File: src/rtl/seq_pkg.sv
// Shared types and constants for the multi-cycle addi/bne control sequencer.
package seq_pkg;

  typedef enum logic [2:0] {
    FETCH     = 3'd0,
    DECODE    = 3'd1,
    EXECUTE   = 3'd2,
    WRITEBACK = 3'd3,
    HALT      = 3'd4
  } state_t;

  localparam logic [6:0] OP_IMM    = 7'h13;
  localparam logic [6:0] OP_BRANCH = 7'h63;
  localparam logic [2:0] F3_ADDI   = 3'b000;
  localparam logic [2:0] F3_BNE    = 3'b001;

  localparam logic [2:0] ALU_ADD = 3'b000;
  localparam logic [2:0] ALU_SUB = 3'b001;

  localparam logic [1:0] FAULT_NONE    = 2'b00;
  localparam logic [1:0] FAULT_ILLEGAL = 2'b01;
  localparam logic [1:0] FAULT_TIMEOUT = 2'b10;

endpackage

File: src/rtl/multicycle_sequencer_if.sv
// Instruction-fetch channel between the sequencer and instruction memory.
// Handshake: imem_req stays high for the whole FETCH state; a word is taken on
// every rising edge where imem_req and imem_valid are both 1, otherwise ignored.
interface multicycle_sequencer_if;
  logic        imem_req;
  logic [31:0] imem_rdata;
  logic        imem_valid;

  modport master (output imem_req, input imem_rdata, input imem_valid);
  modport slave  (input imem_req, output imem_rdata, output imem_valid);
endinterface

File: src/rtl/instr_decode.sv
// Combinational classifier for the latched instruction: addi, bne or illegal,
// plus the datapath controls each class needs.
module instr_decode
  import seq_pkg::*;
(
  input  logic [31:0] ir,
  output logic        is_addi,
  output logic        is_bne,
  output logic        illegal,
  output logic [2:0]  ALUctrl,
  output logic        ALUsrc,
  output logic        ImmSrc
);

  always_comb begin
    is_addi = (ir[6:0] == OP_IMM)    && (ir[14:12] == F3_ADDI);
    is_bne  = (ir[6:0] == OP_BRANCH) && (ir[14:12] == F3_BNE);
    illegal = !(is_addi || is_bne);
    ALUctrl = ALU_ADD;
    ALUsrc  = 1'b1;
    ImmSrc  = 1'b0;
    if (is_bne) begin
      ALUctrl = ALU_SUB;
      ALUsrc  = 1'b0;
      ImmSrc  = 1'b1;
    end
  end

endmodule

File: src/rtl/multicycle_sequencer.sv
// Multi-cycle FETCH/DECODE/EXECUTE/WRITEBACK sequencer for the reduced addi/bne core;
// halts with a sticky fault code on an illegal instruction or fetch timeout.
module multicycle_sequencer
  import seq_pkg::*;
#(
  parameter int CNT_W         = 16,
  parameter int FETCH_TIMEOUT = 255
) (
  input  logic                      clk,
  input  logic                      rst,
  multicycle_sequencer_if.master    imem,
  input  logic                      EQ,
  output logic [31:0]               ir,
  output logic                      RegWrite,
  output logic [2:0]                ALUctrl,
  output logic                      ALUsrc,
  output logic                      ImmSrc,
  output logic                      PCsrc,
  output logic                      PCen,
  output logic                      halted,
  output logic [1:0]                fault,
  output logic [CNT_W-1:0]          retired,
  output state_t                    dbg_state
);

  localparam int WAIT_W = $clog2(FETCH_TIMEOUT + 2);

  state_t            state;
  logic              eq_q;
  logic [WAIT_W-1:0] wait_cnt;
  logic              req_q;

  logic       dec_addi, dec_bne, dec_illegal;
  logic [2:0] dec_aluctrl;
  logic       dec_alusrc, dec_immsrc;

  instr_decode u_decode (
    .ir      (ir),
    .is_addi (dec_addi),
    .is_bne  (dec_bne),
    .illegal (dec_illegal),
    .ALUctrl (dec_aluctrl),
    .ALUsrc  (dec_alusrc),
    .ImmSrc  (dec_immsrc)
  );

  // Strobes are registered on the transition into the state that owns them,
  // so they are pure functions of state/ir/eq_q with no input-to-output path.
  always_ff @(posedge clk) begin
    if (rst) begin
      state    <= FETCH;
      ir       <= '0;
      eq_q     <= 1'b0;
      wait_cnt <= '0;
      retired  <= '0;
      fault    <= FAULT_NONE;
      halted   <= 1'b0;
      req_q    <= 1'b1;
      RegWrite <= 1'b0;
      PCen     <= 1'b0;
      PCsrc    <= 1'b0;
    end else begin
      case (state)
        FETCH: begin
          if (imem.imem_valid) begin
            ir       <= imem.imem_rdata;
            wait_cnt <= '0;
            req_q    <= 1'b0;
            state    <= DECODE;
          end else if (wait_cnt == WAIT_W'(FETCH_TIMEOUT)) begin
            req_q  <= 1'b0;
            halted <= 1'b1;
            fault  <= FAULT_TIMEOUT;
            state  <= HALT;
          end else begin
            wait_cnt <= wait_cnt + 1'b1;
          end
        end
        DECODE: begin
          if (dec_illegal) begin
            halted <= 1'b1;
            fault  <= FAULT_ILLEGAL;
            state  <= HALT;
          end else begin
            state <= EXECUTE;
          end
        end
        EXECUTE: begin
          eq_q     <= EQ;
          RegWrite <= dec_addi;
          PCen     <= 1'b1;
          PCsrc    <= dec_bne & ~EQ;
          state    <= WRITEBACK;
        end
        WRITEBACK: begin
          retired  <= retired + 1'b1;
          RegWrite <= 1'b0;
          PCen     <= 1'b0;
          PCsrc    <= 1'b0;
          req_q    <= 1'b1;
          state    <= FETCH;
        end
        default: begin
          state    <= HALT;
          req_q    <= 1'b0;
          RegWrite <= 1'b0;
          PCen     <= 1'b0;
          PCsrc    <= 1'b0;
        end
      endcase
    end
  end

  // ir still holds the previous instruction during FETCH, so gate the decoded
  // controls to the phases that actually use the current instruction.
  always_comb begin
    ALUctrl = ALU_ADD;
    ALUsrc  = 1'b1;
    ImmSrc  = 1'b0;
    if (state == DECODE || state == EXECUTE || state == WRITEBACK) begin
      ALUctrl = dec_aluctrl;
      ALUsrc  = dec_alusrc;
      ImmSrc  = dec_immsrc;
    end
  end

  assign imem.imem_req = req_q;
  assign dbg_state     = state;

endmodule

File: src/flat_wrapper.sv
// flat-port wrapper written by rule: the top's interface ports become plain ports
module multicycle_sequencer_flat import seq_pkg::*;
#(
  parameter int CNT_W         = 16,
  parameter int FETCH_TIMEOUT = 255
)
  (clk, rst, EQ, ir, RegWrite, ALUctrl, ALUsrc, ImmSrc, PCsrc, PCen, halted, fault, retired, dbg_state, imem_imem_req, imem_imem_rdata, imem_imem_valid);
  multicycle_sequencer_if imem_i ();
  input  logic clk;
  input  logic rst;
  input  logic EQ;
  output logic [31:0] ir;
  output logic RegWrite;
  output logic [2:0] ALUctrl;
  output logic ALUsrc;
  output logic ImmSrc;
  output logic PCsrc;
  output logic PCen;
  output logic halted;
  output logic [1:0] fault;
  output logic [CNT_W-1:0] retired;
  output state_t dbg_state;
  output wire logic [$bits(imem_i.imem_req)-1:0] imem_imem_req;
  input wire logic [$bits(imem_i.imem_rdata)-1:0] imem_imem_rdata;
  input wire logic [$bits(imem_i.imem_valid)-1:0] imem_imem_valid;
  assign imem_imem_req = imem_i.imem_req;
  assign imem_i.imem_rdata = imem_imem_rdata;
  assign imem_i.imem_valid = imem_imem_valid;
  multicycle_sequencer #(.CNT_W(CNT_W), .FETCH_TIMEOUT(FETCH_TIMEOUT)) u_core (.clk(clk), .rst(rst), .imem(imem_i), .EQ(EQ), .ir(ir), .RegWrite(RegWrite), .ALUctrl(ALUctrl), .ALUsrc(ALUsrc), .ImmSrc(ImmSrc), .PCsrc(PCsrc), .PCen(PCen), .halted(halted), .fault(fault), .retired(retired), .dbg_state(dbg_state));
endmodule
File: config.mk
export PLATFORM = ihp-sg13g2
export DESIGN_NAME = multicycle_sequencer_flat
export DESIGN_NICKNAME = d
export VERILOG_FILES = /design/src/rtl/seq_pkg.sv /design/src/rtl/multicycle_sequencer_if.sv /design/src/rtl/instr_decode.sv /design/src/rtl/multicycle_sequencer.sv /design/src/flat_wrapper.sv
export SDC_FILE = /design/constraint.sdc
export NUM_CORES = 1
export LEC_CHECK = 0
export ABC_CLOCK_PERIOD_IN_PS = 1330
export BUFFER_PORTS_ARGS = -buffer_cell sg13g2_buf_2
export CELL_PAD_IN_SITES_DETAIL_PLACEMENT = 1
export CELL_PAD_IN_SITES_GLOBAL_PLACEMENT = 1
export CORE_UTILIZATION = 41
export DETAILED_ROUTE_END_ITERATION = 12
export PLACE_DENSITY = 0.85
export SLEW_MARGIN = 20
export SYNTH_ARGS = -nofsm -noshare
export SYNTH_HDL_FRONTEND = slang
export SYNTH_HIERARCHICAL = 1
export SYNTH_SLANG_ARGS = --single-unit
File: constraint.sdc
create_clock -name clk -period 1.33 [get_ports clk]
set_input_delay 0.266 -clock clk [delete_from_list [all_inputs] [get_ports clk]]
set_output_delay 0.266 -clock clk [all_outputs]
set_load 0.02 [all_outputs]
=== After elaboration in Yosys (flattened, before gate mapping) ===
Index checks and enable logic that the tools add are counted.

* $add $sub $neg: 2
* Equal/unequal tests: 12
* Multiplexer cells: 26
* Bitwise gates (word level): 3
* Reductions and logical operators: 14

{| class="wikitable"
|+ Operators by type and width
! cell !! count
|-
| two-way mux 9 bit || 2
|-
| adder 16 x 1 -> 16 bit (second input constant) || 1
|-
| case mux 3 bit (4 select lines) || 1
|-
| two-way mux 1 bit || 11
|-
| adder 9 x 1 -> 9 bit (second input constant) || 1
|-
| == test 9 x 8 -> 1 bit (second input constant) || 1
|-
| two-way mux 3 bit || 3
|-
| case mux 1 bit (2 select lines) || 4
|-
| == test 7 x 5 -> 1 bit (second input constant) || 1
|-
| == test 7 bit (second input constant) || 1
|-
| == test 3 x 1 -> 1 bit (second input constant) || 2
|-
| == test 3 x 2 -> 1 bit (second input constant) || 2
|-
| logical NOT 3 bit || 2
|-
| two-way mux 2 bit || 3
|-
| != test 2 bit (second input constant) || 3
|-
| AND reduction 2 bit || 3
|-
| case mux 2 bit (2 select lines) || 1
|-
| AND reduction 4 bit || 1
|-
| OR reduction 2 bit || 2
|-
| logical OR 1 bit || 3
|-
| != test 3 x 2 -> 1 bit (second input constant) || 1
|-
| case mux 1 bit (3 select lines) || 1
|-
| logical AND 1 bit || 2
|-
| != test 2 x 1 -> 1 bit (second input constant) || 1
|-
| 3 further kinds || 4
|}

* Bits in registers: 67

=== Depth between registers and ports, before layout ===
* Word-level depth: 5
* Mapped depth: 7
* Mapped depth without buffers: 7

=== Modules after synthesis ===
Netlist, hierarchy kept.

{| class="wikitable"
|+ Modules (own cells, without submodules)
! module !! instances !! cells each !! area an instance (µm²) !! seq. area each (µm²)
|-
| multicycle_sequencer || 1 || 340 || 5697.1 || 3282.2
|-
| instr_decode || 1 || 14 || 134.3 || 0.0
|}

=== Least setup slack after synthesis ===
No wires, ideal clock.

* Kind: register to register
* Start: reg u_core.state[1] (netlist: u_core/dbg_state[1])
* End: reg u_core.retired[14]
* Arrival time: 1.044 ns
* Slack: 0.164 ns
* Cell stages (with the launch flop): 7
* Buffers on the path: 2
* Clock period less this slack: 1.166 ns
* Path through: dfrbpq_1 > buf_8 > nand3b_1 > buf_4 > or4_1 > nor4_1 > mux2_1

* Longest elaborated chain between the ends: 1

{| class="wikitable"
|+ Ends and longest elaborated chain
! element !! line !! source
|-
| from (decl) || multicycle_sequencer.sv:28 || <nowiki>state_t state;</nowiki>
|-
| from (signal assigned) || multicycle_sequencer.sv:51 || <nowiki>state <= FETCH;</nowiki>
|-
| from (signal assigned) || multicycle_sequencer.sv:69 || <nowiki>state <= DECODE;</nowiki>
|-
| from (signal assigned) || multicycle_sequencer.sv:74 || <nowiki>state <= HALT;</nowiki>
|-
| == test 3 x 2 -> 1 bit || multicycle_sequencer.sv:63 || <nowiki>case (state)</nowiki>
|-
| to (signal assigned) || multicycle_sequencer.sv:96 || <nowiki>retired <= retired + 1'b1;</nowiki>
|-
| to (decl) || multicycle_sequencer.sv:22 || <nowiki>output logic [CNT_W-1:0] retired,</nowiki>
|}

No other way between the ends.
A chain may end at the register's enable or synchronous reset.

=== Worst setup path in the final report ===
* Start: reg u_core.ir[2]
* End: out ALUsrc

* Longest elaborated chain between the ends: 4

{| class="wikitable"
|+ Ends and longest elaborated chain
! element !! line !! source
|-
| from (decl) || multicycle_sequencer.sv:13 || <nowiki>output logic [31:0] ir,</nowiki>
|-
| from (signal assigned) || multicycle_sequencer.sv:66 || <nowiki>ir <= imem.imem_rdata;</nowiki>
|-
| == test 7 bit || instr_decode.sv:17 || <nowiki>is_bne = (ir[6:0] == OP_BRANCH) && (ir[14:12] == F3_BNE);</nowiki>
|-
| logical AND 1 bit || instr_decode.sv:17 ||
|-
| two-way mux 1 bit || instr_decode.sv:22 || <nowiki>if (is_bne) begin</nowiki>
|-
| net u_core.dec_alusrc || multicycle_sequencer.sv:35 || <nowiki>logic dec_alusrc, dec_immsrc;</nowiki>
|-
| two-way mux 1 bit || multicycle_sequencer.sv:120 || <nowiki>if (state == DECODE || state == EXECUTE || state == WRITEBACK) begin</nowiki>
|-
| to (decl) || flat_wrapper.sv:15 || <nowiki>output logic ALUsrc;</nowiki>
|}

The timed path passes the listed nets, and every way through them passes these cells.

==> impl_summary.txt <==
----------------------------------------------------
[Run status]
  Run status ... complete, but fails checks
  Violations in the final reports ... fanout limit, setup timing

[Routing]
  Post-detailed-route via-to-cell ratio ... 5.15
  Via Count ... 2919
  Count of antenna-violating nets left after detailed routing ... 0
  Number of remaining DRC errors ... 0
  First-pass iteration count of the detailed router ... 5
  Drt wl/cell ... 23.7 um
  Number of design-rule violations left by the first detailed-router iteration ... 123
  Wire length after detailed routing ... 13400 um

[CTS]
  Clock slew at reported path FFs ... 30 ps
  H-Tree Depth ... 4
  Clock latency on the worst-skew pair ... 330 ps
  Maximum buffer depth of the clock tree ... 2
  Sink Count ... 67
  Num CTS Buffers ... 17
  Number of hold buffers added after CTS ... 0
  Root buffer selected by CTS ... buf_4
  Clock tree from TritonCTS ... done

[Synthesis]
  Yosys cell types ... 34
  Commonest register cell after synthesis ... dfrbpq_1
  Post-synth top cells ... nand2_1 (77), dfrbpq_1 (67), a21oi_1 (44)
  Synth Cell Area ... 0.00583 mm2
  Gate count after technology mapping ... 354
  Largest area contributor in the netlist ... dfrbpq_1
  Number of warnings issued by yosys ... 5
  Sequential cell area fraction in the yosys report ... 0.563
  Register bit total from synthesis ... 67
  Post-synthesis average cell area ... 16.5 um2
  Most area-consuming cells after synthesis ... dfrbpq_1 (56%), nand2_1 (9.6%), a21oi_1 (6.8%)
  Fraction of post-synthesis cell area in the top cell type by area ... 0.563
  Top-count cell post-synth ... nand2_1

[Global route]
  Number of antenna violations at the first check in global routing ... 0
  Pin count of the biggest net entering global routing ... 17
  Wire length of the first global-routing pass ... 21400 um
  Vias in the first global route ... 3111
  Overflow after GRT ... 0
  Total global routing track utilization ... 0.0797

[Setup path]
  Required time of the worst setup path ... 1060 ps
  Cells along the critical path ... nor4_2, nand3_1, buf_4, or2_1, nand2b_1, buf_2
  Type of element launching the critical path ... flop
  Arr. time, crit path ... 1150 ps
  Slowest stage cell on the critical path ... dfrbpq_2
  Kind of capture point of the worst setup path ... output pin
  Slowest stage delay, CP ... 190 ps
  Setup slack on the worst flop-to-flop path ... 100 ps
  Worst setup path category ... flop to output pin
  Maximum fanout along the worst path ... 3

[Timing]
  Time the final worst path needs with I/O delays and setup ... 1420 ps
  Final Hold Fails ... 0
  Worst slew slack as a fraction of its limit ... 0.866
  Unrepaired setup endpoints after global routing ... true
  Layout Skew ... 7.23 ps
  Setup TNS ... -206 ps
  Final setup slack of the worst path ... -89.4 ps
  Worst slew pin tran ... 336 ps
  Count of final setup violators ... 3
  Number of pins exceeding their max-slew limit in the final report ... 0
  Max-fanout violation count ... 1
  Fin crit share ... 1.07
  Max Fclk ... 705 MHz

[Layout]
  Area of combinational cells with multiple inputs ... 0.00228 mm2
  Fraction of final layout cells with drive strength greater than 1 ... 0.242
  Fin area ... 0.00786 mm2
  Number of nets in the final layout ... 592
  Layout fillers ... 978
  Post-synthesis to final-layout area growth ... 34.8%
  Share of the core filled with cells in the final layout ... 0.566
  Antenna diode instance count ... 0
  Register cell area after layout ... 0.00329 mm2

[Pwr]
  Share of total power in the clock network ... 0.324
  Combinational cell fraction of total power ... 0.074
  Sequential cell fraction of total power ... 0.602
  Switching part of the total ... 0.180
  Worst voltage drop across the vdd grid ... 0.00747 V
  Cell internal pwr ... 0.00389 W
  Switching pwr ... 0.000857 W
  Leakage power ... 356 nW
  Cell area power density ... 604 mW/mm2

[Die]
  Initial standard-cell utilization of the core ... 0.420
  Die Span X ... 154 um
  Num tapcells ... 0
  Core outline area ... 0.0139 mm2
  Height of the chip ... 154 um
  Count of pins on the block boundary ... 99
  Site Rows ... 31
  DIE AREA ... 0.0238 mm2

[Placement]
  Dpl cell area ... 0.00724 mm2
  Estimated wirelength of the detail-placed design ... 10600 um
  Input/output buffers ... 96
  Worst slack at placement ... 105 ps
  Routability Congestion ... 0.496

[Min path]
  Classification of the worst-slack hold path ... input pin to flop

[Run]
  Max Cap Viol ... 0

----------------------------------------------------
[cells by family (layout without fill, tap and decap cells)]
group / Yosys count / after routing / share of synthesized area
and+or+nand+nor: 175 / 175 / 0.255
DFF: 67 / 67 / 0.563
muxes: 4 / 4 / 0.0124
xor gates and xnor gates: 7 / 7 / 0.0174
other: 2 / 69 / 0.00249
buffers and inverters: 37 / 183 / 0.0482
AOI/OAI and AO/OA: 62 / 62 / 0.101
[registers in the layout, indices dropped and copies added (netlist names)]
signal                cells
u_core/dbg_state          3
u_core/PCsrc              1
u_core/wait_cnt           9
u_core/RegWrite           1
u_core/fault              2
u_core/retired           16
u_core/ir                32
u_core/PCen               1
u_core/halted             1
u_core/imem.imem_req      1
[worst max-delay path: cells and delay by family (launching register included)]
kind                   cells  cell delay (ps)
buffers and inverters      2              210
DFF                        1              190
and+or+nand+nor            4              420
[through the flow]
stage | total power [W] | hold slack, ps | cells
after floorplan | 0.00307 | 260 | 421
after global placement | 0.00321 | 274 | 528
after detailed placement | 0.00323 | 287 | 528
after global routing | 0.00493 | 82.9 | 567
final | 0.00475 | 106 | 567
after CTS | 0.00479 | 92.3 | 569
[placed cells by master (no fill, tap or decap), types with 6 or more instances in the layout]
cell      instances
nor2b_1           6
o21ai_1          11
buf_8            19
nand3_1           8
inv_1            26
buf_2            99
dfrbpq_2          7
dfrbpq_1         60
buf_1            34
and2_1            8
nand2b_1          6
nor2_1           26
tiehi            67
xnor2_1           7
a21oi_1          44
nand2_1          77
nor3_1           11
[power groups by stage]
stage	Combinational, W	Clock (W)	Sequential (W)
after floorplan	0.000147	0	0.00292
after global placement	0.000334	0	0.00288
after detailed placement	0.000342	0	0.00289
after CTS	0.000351	0.00158	0.00286
after global routing	0.000396	0.00167	0.00287
final	0.000352	0.00154	0.00286
[repair_timing]
item	4_1_cts	5_1_grt
resized for setup	14	4
endpoints found under the hold margin	0	0
setup endpoints to repair	3	9
setup buffers	11	1
pin swaps	5	1
[metal layers]
layer,global-route usage,part of all wire,wire length [um]
Metal2,0.228,0.61,8190
Metal4,0,0.012,158
Metal3,0.106,0.38,5090
Metal5,0,0,0
[final cells by class]
class,instances,share of cell area
sequential,67,0.419
multi-input combinational,248,0.289
clock inverter,13,0.00900
tie,69,0.0637
inverter,15,0.0108
timing repair buffer,138,0.158
clock buffer,17,0.0498
[worst paths after layout]
kind,startpoint,to,cells after the start
worst min-delay path,imem_imem_rdata[27],u_core/ir[27],3
worst min register to register,u_core/ir[16],u_core/ir[16],2
worst max-delay path,u_core/ir[2],ALUsrc,6
worst max register to register,u_core/wait_cnt[0],u_core/wait_cnt[7],4
No activity file was read; power rests on OpenSTA's default activity.
